`src/rtl/spi_weight_rx.sv`:
```
// SPI slave that deserialises 32-bit weight frames in the CLOCK domain and
// loads 20-bit halves of the four beamformer weight buses.
`timescale 1ns/1ps
module spi_weight_rx #(
    parameter int FRAME_BITS  = 32,
    parameter int ADDR_BITS   = 7,
    parameter int HALF_BITS   = 20,
    parameter int SYNC_STAGES = 2
) (
    input  logic                   CLOCK,
    input  logic                   RESETB,
    input  logic                   SCLK,
    input  logic                   MOSI,
    input  logic                   SS,
    output logic [2*HALF_BITS-1:0] W_COS_1,
    output logic [2*HALF_BITS-1:0] W_SIN_1,
    output logic [2*HALF_BITS-1:0] W_COS_2,
    output logic [2*HALF_BITS-1:0] W_SIN_2,
    output logic                   WR_STROBE,
    output logic                   FRAME_ERR,
    output logic                   CFG_DONE
);

    localparam int CNT_BITS = $clog2(FRAME_BITS + 1);
    localparam int WW       = 2 * HALF_BITS;

    typedef enum logic [1:0] {IDLE, SHIFT, DECODE, WAIT_SS} state_t;

    state_t                  state, state_next;
    logic [SYNC_STAGES-1:0]  sclk_sync, mosi_sync, ss_sync;
    logic                    sclk_hist, ss_hist;
    logic                    sclk_rise, ss_fall, ss_rise, ss_high, mosi_bit;
    logic [FRAME_BITS-1:0]   shift_reg;
    logic [CNT_BITS-1:0]     bit_count;
    logic                    last_bit;
    logic [ADDR_BITS-1:0]    frame_addr;
    logic [HALF_BITS-1:0]    payload;
    logic [2:0]              slot;
    logic                    addr_ok, write_en, err_en;
    logic [7:0]              written_mask;
    logic                    unused_reserved;

    always_ff @(posedge CLOCK or negedge RESETB) begin
        if (!RESETB) begin
            sclk_sync <= '0;
            mosi_sync <= '0;
            ss_sync   <= '1;
            sclk_hist <= 1'b0;
            ss_hist   <= 1'b1;
        end else begin
            sclk_sync <= {sclk_sync[SYNC_STAGES-2:0], SCLK};
            mosi_sync <= {mosi_sync[SYNC_STAGES-2:0], MOSI};
            ss_sync   <= {ss_sync[SYNC_STAGES-2:0], SS};
            sclk_hist <= sclk_sync[SYNC_STAGES-1];
            ss_hist   <= ss_sync[SYNC_STAGES-1];
        end
    end

    assign sclk_rise = sclk_sync[SYNC_STAGES-1] & ~sclk_hist;
    assign ss_fall   = ~ss_sync[SYNC_STAGES-1] & ss_hist;
    assign ss_rise   = ss_sync[SYNC_STAGES-1] & ~ss_hist;
    assign ss_high   = ss_sync[SYNC_STAGES-1];
    assign mosi_bit  = mosi_sync[SYNC_STAGES-1];
    assign last_bit  = sclk_rise && (bit_count == CNT_BITS'(FRAME_BITS - 1));

    always_ff @(posedge CLOCK or negedge RESETB) begin
        if (!RESETB) state <= IDLE;
        else         state <= state_next;
    end

    // WAIT_SS leaves on the SS level so a rise that coincided with the last
    // SCLK edge (already consumed by SHIFT) does not strand the FSM.
    always_comb begin
        state_next = state;
        case (state)
            IDLE:    if (ss_fall) state_next = SHIFT;
            SHIFT:   if (last_bit) state_next = DECODE;
                     else if (ss_rise) state_next = IDLE;
            DECODE:  state_next = WAIT_SS;
            WAIT_SS: if (ss_high) state_next = IDLE;
            default: state_next = IDLE;
        endcase
    end

    always_ff @(posedge CLOCK or negedge RESETB) begin
        if (!RESETB) begin
            shift_reg <= '0;
            bit_count <= '0;
        end else if (state == IDLE && ss_fall) begin
            shift_reg <= '0;
            bit_count <= '0;
        end else if (state == SHIFT && sclk_rise) begin
            shift_reg <= {shift_reg[FRAME_BITS-2:0], mosi_bit};
            bit_count <= bit_count + CNT_BITS'(1);
        end
    end

    assign frame_addr      = shift_reg[FRAME_BITS-2 -: ADDR_BITS];
    assign payload         = shift_reg[HALF_BITS-1:0];
    assign slot            = 3'(frame_addr - ADDR_BITS'(1));
    assign unused_reserved = ^shift_reg[FRAME_BITS-ADDR_BITS-2:HALF_BITS];

    always_comb begin
        addr_ok  = 1'b0;
        write_en = 1'b0;
        err_en   = 1'b0;
        addr_ok  = (frame_addr != '0) && (frame_addr <= ADDR_BITS'(8));
        if (state == DECODE && shift_reg[FRAME_BITS-1]) begin
            write_en = addr_ok;
            err_en   = !addr_ok;
        end
        if (state == SHIFT && ss_rise && !last_bit) err_en = 1'b1;
    end

    // Weight buses only change here, one cycle after DECODE, as whole halves.
    always_ff @(posedge CLOCK or negedge RESETB) begin
        if (!RESETB) begin
            W_COS_1      <= '0;
            W_SIN_1      <= '0;
            W_COS_2      <= '0;
            W_SIN_2      <= '0;
            WR_STROBE    <= 1'b0;
            FRAME_ERR    <= 1'b0;
            written_mask <= '0;
        end else begin
            WR_STROBE <= write_en;
            FRAME_ERR <= err_en;
            if (write_en) begin
                written_mask[slot] <= 1'b1;
                case (slot)
                    3'd0: W_COS_1[HALF_BITS-1:0] <= payload;
                    3'd1: W_COS_1[WW-1:HALF_BITS] <= payload;
                    3'd2: W_SIN_1[HALF_BITS-1:0] <= payload;
                    3'd3: W_SIN_1[WW-1:HALF_BITS] <= payload;
                    3'd4: W_COS_2[HALF_BITS-1:0] <= payload;
                    3'd5: W_COS_2[WW-1:HALF_BITS] <= payload;
                    3'd6: W_SIN_2[HALF_BITS-1:0] <= payload;
                    default: W_SIN_2[WW-1:HALF_BITS] <= payload;
                endcase
            end
        end
    end

    assign CFG_DONE = &written_mask;

endmodule
```
`config.mk`:
```
export PLATFORM = asap7
export DESIGN_NAME = spi_weight_rx
export DESIGN_NICKNAME = d
export VERILOG_FILES = /design/src/rtl/spi_weight_rx.sv
export SDC_FILE = /design/constraint.sdc
export NUM_CORES = 1
export LEC_CHECK = 0
export BUFFER_PORTS_ARGS = -buffer_cell BUFx4_ASAP7_75t_R
export CORE_UTILIZATION = 59
export CORNER = WC
export CTS_BUF_LIST = BUFx2_ASAP7_75t_R BUFx4_ASAP7_75t_R BUFx8_ASAP7_75t_R
export DETAILED_ROUTE_END_ITERATION = 8
export GPL_ROUTABILITY_DRIVEN = 1
export PLACE_DENSITY = 0.95
export SYNTH_ARGS = -nofsm -noshare
export SYNTH_HDL_FRONTEND = slang
export SYNTH_SLANG_ARGS = --single-unit
```
`constraint.sdc`:
```
# times in ps, capacitances in fF
create_clock -name CLOCK -period 465 [get_ports CLOCK]
set_clock_uncertainty 10 [all_clocks]
set_input_delay 46.5 -clock CLOCK [delete_from_list [all_inputs] [get_ports CLOCK]]
set_output_delay 46.5 -clock CLOCK [all_outputs]
set_load 0.5 [all_outputs]
```
==> summary.md, run 1 <==
| Metric | Value |
|---|---|
| Synthesized instance count | 891 |
| Worst R2R End | W_COS_1[3]$_DFFE_PN0P_ |
| CP endpoint | CFG_DONE |
| Synth warn | 1 |
| LEAKAGE | 2.33 uW |
| Sequential share of power | 39.4% |
| RSZ-0062 raised after global routing | true |
| DR vias | 9696 |
| # clock sinks | 218 |
| Max-slew headroom | 31.2% |
| CP Max Fanout | 2 |
| IO Pins | 168 |
| Cell taking the most area after synthesis | DFFASRHQNx1 |
| Clock root cell | BUFx4 |
| Vias per cell | 6.77 |
| Gr usage total | 12.2% |
| Max-Cap Viols | 0 |
| Maximum vdd drop | 2.20 mV |
| Critical path endpoint category | output port |
| Share of cells above drive strength 1 | 34.6% |
| Antenna-violating nets left | 0 |
| Slew Limit Fails | 0 |
| DP Worst Slack | 16.6 ps |
| Reg2reg setup slack | 13 ps |
| Failing checks | setup timing |
| First-pass GRT wire length | 4760 um |
| Synth top area share | 59.1% |
| Tcrit/Tclk final | 103% |
| CTS tree | built |
| Mean Syn Cell Area | 0.157 sq um |
| Critical Path AT | 420 ps |
| Reg-to-reg startpoint | shift_reg[24]$_DFFE_PN0P_ |
| Die Y-Extent | 17.4 um |
| Cts bufs inserted | 26 |
| Final Hold Viols | 0 |
| Cell Area, Synth | 140 sq um |
| Vias in the first global route | 8767 |
| Worst Tran Pin Value | 220 ps |
| Pwr Density | 3710 nW/um^2 |
| Die outline width | 17.4 um |
| Diode count | 0 |
| Core Footprint | 232 sq um |
| DRC | 0 |
| Final setup vio count | 1 |
| Min cycle time layout | 477 ps |
| Clock power share | 53.2% |
| GRT M2 Usage | 27.1% |
| Reg clk slew, reported paths | 24 ps |
| Global route total overflow | 0 |
| Worst skew pair latency | 143 ps |
| Startpoint types | flip-flop |
| R2R depth | 6 |
| Total Wirelength | 3080 um |
| FMAX | 2100 MHz |
| CTS H-Tree Depth | 1 |
| Critical path class | reg2out |
| Router iterations before antenna repair | 4 |
| CP max stage cell | DFFASRHQNx1 |
| Internal Power | 462 uW |
| Area grow syn2layout | 26.5% |
| GR peak layer | M2 |
| M3 global-route usage | 26.9% |
| PortBufs | 167 |
| Distinct cells, synth | 27 |
| Clock Tree Buf Depth | 3 |
| Yosys reg bits | 218 |
| Main area contributors after synthesis | DFFASRHQNx1 (59%), AOI21x1 (10%), AND2x2 (8.0%) |
| GR Layer Usage M4 | 2.65% |
| Worst Slack Setup Final | -11.8 ps |
| Outcome | complete, but fails checks |
| Placer Congestion | 0.562 |
| Wirelength per Cell | 2.15 um |
| Total chip power | 657 uW |
| HPWL Detailed | 2180 um |
| Placement Rows | 56 |
| Die Footprint | 302 sq um |
| Comb power frac | 7.5% |
| Largest net degree at the start of global routing | 79 |
| Initial Utilization | 60.3% |
| Starting DRT DRC Count | 287 |
| Final #Nets | 1307 |
| Worst endpoint required time | 409 ps |
| CP peak stage delay | 99 ps |
| Psw | 193 uW |
| Worst min-delay path class | in2async |
| CP startpoint | written_mask[4]$_DFFE_PN0P_ |
| Sequential area share after synthesis | 59.1% |
| Crit-path cells | OR4x1 -> OR5x1 -> INVx1 -> BUFx4f |
| Net Sw Frac | 29.4% |
layout by cell type (no fill, tap or decap), drive strengths merged:
| cell type | instances |
|---|---|
| OA211 | 3 |
| AO21 | 2 |
| AOI21 | 120 |
| BUF | 275 |
| DFFASRHQN | 218 |
| OAI21 | 2 |
| AO32 | 1 |
| TIEHI | 218 |
| NAND2 | 52 |
| AND4 | 2 |
| XOR2 | 2 |
| OAI22 | 31 |
| XNOR2 | 3 |
| OR5 | 5 |
| OR3 | 5 |
| AND2 | 127 |
| INV | 184 |
| OA21 | 40 |
| OR4 | 9 |
| AND3 | 12 |
| NAND3 | 1 |
| OR2 | 2 |
| NOR2 | 6 |
how the worst min path moves through the flow:
stage / start / slack [ps] / endpoint / cells after the start
final: RESETB / 0.4 / shift_reg[11]$_DFFE_PN0P_ / 5
after CTS: RESETB / 7 / shift_reg[11]$_DFFE_PN0P_ / 5
after global routing: RESETB / 2 / shift_reg[11]$_DFFE_PN0P_ / 5
after floorplan: RESETB / -6 / ss_hist$_DFF_PN1_ / 0
after global placement: SCLK / 55 / sclk_sync[0]$_DFF_PN0_ / 1
after detailed placement: SS / 55 / ss_sync[0]$_DFF_PN1_ / 1
kinds of logic after synthesis:
logic type / Yosys count / share of synthesized area [%]
compound gates: 199 / 16.8
xor+xnor: 5 / 0.584
other cells: 1 / 0.0313
buf+inv: 247 / 9.32
simple gates: 221 / 14.1
flops: 218 / 59.1
critical path, delay by kind of cell, from the launching register on:
kind	cells	cell delay, ps
AND/OR/NAND/NOR	2	129
flip-flops	1	99
buffers and inverters	2	49
power by group through the flow:
| stage | clock [uW] | combinational, uW | sequential (uW) |
|---|---|---|---|
| 6_report | 349 | 49.1 | 258 |
| 5_1_grt | 361 | 51.8 | 259 |
| 4_1_cts | 346 | 47.8 | 258 |
| 3_5_place_dp | 0 | 45.5 | 264 |
| 3_3_place_gp | 0 | 44.9 | 264 |
| 2_1_floorplan | 0 | 35.2 | 259 |
cell usage after synthesis, drive strengths merged:
cell type,n
OAI21,2
XOR2,2
OAI22,31
BUF,67
XNOR2,3
OR2,2
OR3,5
INV,180
AND3,12
AOI21,120
NAND3,1
AO32,1
OR5,5
AO21,2
AND2,127
OA211,3
OR4,9
OA21,40
AND4,2
NOR2,6
TIEHI,1
NAND2,52
DFFASRHQN,218
routing by layer:
layer  wire (um)  share of wire, %  vias up
M7             0                 0        -
M6             0                 0        0
M5           107               3.5        0
M4           435                14      142
M3          1660                54      997
M2           875                28     5224
M1             -                 -     3333
final cells by class:
type,count,area (sq um)
Clock inverter,4,0.248
Tie cell,218,9.54
Timing Repair Buffer,233,22.9
Multi-Input combinational cell,425,44.0
Sequential cell,218,82.6
Clock buffer,42,6.31
Fill cell,885,55.1
Inverter,180,7.89
Tap cell,112,3.27
metrics by stage:
| step | hold slack [ps] | utilization (%) | cell area (sq um) | TNS (ps) | cells |
|---|---|---|---|---|---|
| finish | 0.375 | 76.2 | 177 | -11.8 | 1432 |
| global route | 1.90 | 76.2 | 177 | -19.8 | 1432 |
| CTS | 6.81 | 76.1 | 177 | -9.59 | 1429 |
| detailed placement | 55.1 | 72.7 | 169 | 0 | 1366 |
| global placement | 55.0 | 72.7 | 169 | 0 | 1366 |
| floorplan | -6.34 | - | 149 | 0 | 1108 |
what timing repair did:
item | in CTS | in global routing
hold buffers | 16 | 0
endpoints found under the setup margin | 1 | 53
pin swaps | 2 | 0
setup buffers | 1 | 3
endpoints found under the hold margin | 107 | 0
No activity file was read; power rests on OpenSTA's default activity.
==> run 2: changes to the inputs <==
==> config.mk (replaced) <==
export PLATFORM = asap7
export DESIGN_NAME = spi_weight_rx
export DESIGN_NICKNAME = d
export VERILOG_FILES = /design/src/rtl/spi_weight_rx.sv
export SDC_FILE = /design/constraint.sdc
export NUM_CORES = 1
export LEC_CHECK = 0
export BUFFER_PORTS_ARGS = -buffer_cell BUFx4_ASAP7_75t_R
export CORE_ASPECT_RATIO = 0.75
export CORE_UTILIZATION = 57
export CORNER = WC
export DETAILED_ROUTE_END_ITERATION = 8
export GPL_ROUTABILITY_DRIVEN = 1
export PLACE_DENSITY = 0.92
export SYNTH_ARGS = -nofsm -noshare
export SYNTH_HDL_FRONTEND = slang
export SYNTH_SLANG_ARGS = --single-unit
==> run 2 against run 1 <==
The flow still finishes with violations (setup timing). Worst setup slack improved by 12 ps. Total power increased by 0.14%. Die area up 3.3%. Critical path depth did not move. Critical path type unchanged.
==> summary.md, run 2 (synthesis results as in run 1) <==
| Metric | Value |
|---|---|
| Wirelength per Cell | 2.15 um |
| DP Worst Slack | 18.0 ps |
| Antenna-violating nets left | 0 |
| CP peak stage delay | 101 ps |
| LEAKAGE | 2.32 uW |
| DRC | 0 |
| Maximum vdd drop | 1.63 mV |
| Vias per cell | 6.77 |
| Cts bufs inserted | 25 |
| Total Wirelength | 3030 um |
| Die Y-Extent | 15.6 um |
| Max-Cap Viols | 0 |
| Final #Nets | 1305 |
| Router iterations before antenna repair | 4 |
| Largest net degree at the start of global routing | 64 |
| Initial Utilization | 58.6% |
| Worst min-delay path class | in2async |
| Final Hold Viols | 0 |
| Final std cells w/o fill | 1413 |
| Final setup vio count | 1 |
| Global route total overflow | 0 |
| Diode count | 0 |
| Area grow syn2layout | 25.9% |
| Clock Tree Buf Depth | 3 |
| Max-slew headroom | 27.4% |
| Min cycle time layout | 465 ps |
| RSZ-0062 raised after global routing | true |
| Die outline width | 20.1 um |
| Worst endpoint required time | 409 ps |
| IO Pins | 168 |
| Starting DRT DRC Count | 293 |
| Crit-path cells | OR4x1 -> OR5x1 -> INVx1 -> BUFx4f |
| Placement Rows | 49 |
| Clock root cell | BUFx4 |
| Startpoint types | flip-flop |
| Critical path's top delay family | simple AND/OR/NAND/NOR gates |
| Worst skew pair latency | 140 ps |
| Placer Congestion | 0.561 |
| First-pass GRT wire length | 4750 um |
| Failing checks | setup timing |
| Worst Tran Pin Value | 232 ps |
| HPWL Detailed | 2120 um |
| Die Footprint | 312 sq um |
| Worst Slack Setup Final | -0.110 ps |
| Slew Limit Fails | 0 |
| Critical path endpoint category | output port |
| DR vias | 9567 |
| Bufs and invs on worst path | 2 |
| Gr usage total | 11.7% |
| Placed cell area | 168 sq um |
| Outcome | complete, but fails checks |
| Psw | 191 uW |
| Critical Path AT | 409 ps |
| Share of cells above drive strength 1 | 34.4% |
| Critical path class | reg2out |
| # clock sinks | 218 |
| Clock power share | 53.5% |
| Sequential share of power | 39.5% |
| Design Area, Final | 176 sq um |
| Pwr Density | 3740 nW/um^2 |
| Comb power frac | 7.1% |
| Internal Power | 464 uW |
| CP Max Fanout | 2 |
| Net Sw Frac | 29.1% |
| CTS H-Tree Depth | 1 |
| Reg clk slew, reported paths | 25 ps |
| Core Footprint | 239 sq um |
| Vias in the first global route | 8684 |
| PortBufs | 167 |
| Commonest non-fill, non-tap cells in the layout | DFFASRHQNx1 (218), TIEHIx1 (218), INVx1 (179) |
| Inst Count DP | 1351 |
| FMAX | 2150 MHz |
| CP max stage cell | DFFASRHQNx1 |
| CTS tree | built |
| Hold Slack | 8.74 ps |
| Tcrit/Tclk final | 100% |
run 2: cell types whose count changed in the layout (fill, tap and decap cells not counted):
cell | before | now
BUFx10 | 1 | 4
BUFx8 | 32 | 30
INVx4 | 0 | 1
BUFx6f | 9 | 3
BUFx3 | 8 | 12
INVx3 | 1 | 2
BUFx2 | 55 | 51
BUFx5 | 1 | 2
INVx2 | 4 | 1
run 2: power groups by stage:
stage / registers (uW) / clock network, uW / logic (uW)
after floorplan: 259 / 0 / 35.2
after global placement: 265 / 0 / 42.6
after detailed placement: 265 / 0 / 43.2
after CTS: 259 / 352 / 45.4
after global routing: 260 / 367 / 49.4
final: 259 / 352 / 46.5
run 2: worst paths after layout:
path,startpoint,to,depth (start not counted),slack [ps]
max in group asynchronous,RESETB,ss_sync[1]$_DFF_PN1_,5,318
setup reg to reg,shift_reg[31]$_DFFE_PN0P_,W_COS_2[0]$_DFFE_PN0P_,6,11
setup / recovery,written_mask[5]$_DFFE_PN0P_,CFG_DONE,4,-0.1
hold / removal,RESETB,W_COS_2[4]$_DFFE_PN0P_,5,9
hold reg to reg,ss_sync[0]$_DFF_PN1_,ss_sync[1]$_DFF_PN1_,1,54
min in group CLOCK,SCLK,sclk_sync[0]$_DFF_PN0_,5,14
run 2: worst register-to-register path, stage delays in order (launching register included):
cell and delay [ps]:
DFFASRHQNx1 104, NOR2x1 40, NAND3x1 45, OR5x1 85, BUFx3 59, AND2x2 48
AOI21x1 19
run 2: metal layers:
metal	track usage [%]	part of all wire [%]	wire [um]	vias to the layer above
M1	-	-	-	3327
M2	28.6	33	1000	5239
M3	23.7	50	1510	878
M4	3.17	14	425	123
M5	2.20	3.1	95	0
M6	0	0	0	0
M7	0	0	0	-
run 2: area by class of cell:
cell class | count | area [sq um]
sequential | 218 | 82.6
fill | 1062 | 62.7
multi-input combinational | 425 | 44.0
timing repair buffer | 232 | 22.5
tie | 218 | 9.54
inverter | 180 | 7.89
clock buffer | 39 | 6.28
tap | 98 | 2.86
clock inverter | 3 | 0.233
run 2: stage by stage:
stage	util [%]	TNS [ps]	power, uW
6_report	73.7	-0.110	658
3_3_place_gp	70.3	0	308
4_1_cts	73.7	-4.51	656
5_1_grt	73.7	-15.9	676
2_1_floorplan	-	0	294
3_5_place_dp	70.3	0	308
run 2: what timing repair did:
action | in CTS | in global routing
setup buffers | 2 | 2
hold buffers | 16 | 0
endpoints found under the setup margin | 1 | 3
pin swaps | 2 | 0
endpoints found under the hold margin | 100 | 0
==> run 3: changes to the inputs <==
--- a/config.mk
+++ b/config.mk
@@ -11,7 +11,7 @@
 export CORNER = WC
 export DETAILED_ROUTE_END_ITERATION = 8
 export GPL_ROUTABILITY_DRIVEN = 1
-export PLACE_DENSITY = 0.92
+export PLACE_DENSITY = 0.88
 export SYNTH_ARGS = -nofsm -noshare
 export SYNTH_HDL_FRONTEND = slang
 export SYNTH_SLANG_ARGS = --single-unit
==> run 3 against run 2 <==
The run still ends with setup timing unresolved. Flip-flop and latch count unchanged. Fmax down 0.78%. Worst hold slack better by 0.58 ps. Worst setup slack worse by 3.7 ps. Largest cell class unchanged.
==> summary.md, run 3 (synthesis results as in run 1) <==
| Metric | Value |
|---|---|
| DP Worst Slack | 18.9 ps |
| CP peak stage delay | 102 ps |
| Pwr Density | 3770 nW/um^2 |
| Die Footprint | 312 sq um |
| Largest net degree at the start of global routing | 76 |
| First-pass GRT wire length | 4640 um |
| Wirelength per Cell | 2.09 um |
| Tcrit/Tclk final | 101% |
| Cts bufs inserted | 26 |
| Outcome | complete, but fails checks |
| Hold Slack | 9.32 ps |
| Startpoint types | flip-flop |
| Final Core Density | 73.9% |
| Vias in the first global route | 8594 |
| Router iterations before antenna repair | 4 |
| Area grow syn2layout | 26.3% |
| Placer Congestion | 0.566 |
| Initial Utilization | 58.6% |
| Starting DRT DRC Count | 254 |
| Worst Slack Setup Final | -3.77 ps |
| CTS H-Tree Depth | 1 |
| Die Y-Extent | 15.6 um |
| Max-Cap Viols | 0 |
| # clock sinks | 218 |
| CP max stage cell | DFFASRHQNx1 |
| Critical path endpoint category | output port |
| Share of cells above drive strength 1 | 34.5% |
| Die outline width | 20.1 um |
| Min cycle time layout | 469 ps |
| Placement Rows | 49 |
| CP Max Fanout | 2 |
| HPWL Detailed | 2090 um |
| Worst skew pair latency | 142 ps |
| Vias per cell | 6.74 |
| IO Pins | 168 |
| Worst endpoint required time | 409 ps |
| Core Footprint | 239 sq um |
| Reg clk slew, reported paths | 25 ps |
| Slew Limit Fails | 0 |
| Worst min-delay path class | in2async |
| Global route total overflow | 0 |
| PortBufs | 167 |
| RSZ-0062 raised after global routing | true |
| Critical Path AT | 412 ps |
| DR vias | 9538 |
| Critical path class | reg2out |
| Diode count | 0 |
| Total Wirelength | 2960 um |
| Antenna-violating nets left | 0 |
| Final Hold Viols | 0 |
| Final #Nets | 1305 |
| Maximum vdd drop | 1.97 mV |
| Clock root cell | BUFx4 |
| Fill cell count | 1114 |
| Crit-path cells | OR4x1 -> OR5x1 -> INVx1 -> BUFx4f |
| CTS tree | built |
| LEAKAGE | 2.32 uW |
| Clock Tree Buf Depth | 3 |
| Commonest non-fill, non-tap cells in the layout | DFFASRHQNx1 (218), TIEHIx1 (218), INVx1 (179) |
| Max-slew headroom | 25.7% |
| Worst Tran Pin Value | 238 ps |
| Gr usage total | 11.4% |
| DRC | 0 |
| FMAX | 2130 MHz |
| Failing checks | setup timing |
| Final setup vio count | 1 |
[run 3: final cells by class]
class	instances	area, sq um	share of cell area, %
flip-flops and latches	218	82.6	46.8
multi-input cells	425	44.0	24.9
clock inverters	1	0.321	0.182
inverters	180	7.89	4.47
tie cells	218	9.54	5.40
well taps	98	2.86	1.62
clock buffers	45	6.66	3.78
repair buffers	231	22.5	12.8
[run 3: power by group]
group          internal, uW  switching (uW)
combinational          13.1            32.1
sequential              249            10.2
clock                   209             149
total                   471             191
[run 3: repair_timing]
action                     CTS  global route
cloned                       0             0
setup endpoints to repair    1            10
setup buffers                1             1
hold endpoints to repair   125             0
hold buffers                16             0
pin swaps                    2             0
[run 3: through the flow]
step           total power, uW  area (sq um)  std cells  setup TNS (ps)
6_report                   664           176       1416           -3.77
5_1_grt                    684           176       1416           -20.9
4_1_cts                    664           176       1415           -5.21
3_5_place_dp               309           168       1352               0
3_3_place_gp               308           168       1352               0
2_1_floorplan              294           149       1108               0
[run 3: path summary, 6_finish.rpt]
check	startpoint	depth (start not counted)	slack, ps	end
setup / recovery	written_mask[5]$_DFFE_PN0P_	4	-4	CFG_DONE
hold / removal	RESETB	5	9	W_COS_2[20]$_DFFE_PN0P_
setup reg to reg	shift_reg[31]$_DFFE_PN0P_	6	15	W_SIN_2[13]$_DFFE_PN0P_
hold reg to reg	mosi_sync[0]$_DFF_PN0_	1	56	mosi_sync[1]$_DFF_PN0_
max in group asynchronous	RESETB	5	300	ss_sync[1]$_DFF_PN1_
min in group CLOCK	SCLK	5	12	sclk_sync[0]$_DFF_PN0_
[run 3: layer usage]
| metal | up-vias | routed length, um | global-route usage (%) |
|---|---|---|---|
| M1 | 3329 | - | - |
| M2 | 5233 | 1060 | 29.4 |
| M3 | 852 | 1410 | 22.0 |
| M4 | 124 | 398 | 2.92 |
| M5 | 0 | 93 | 2.15 |
| M6 | 0 | 0 | 0 |
| M7 | - | 0 | 0 |
[run 3: worst max-delay path, delay by kind of cell, from the launching register on]
kind                   cells  cell delay, ps
buffers and inverters      2              46
DFF                        1             102
and+or+nand+nor            2             122
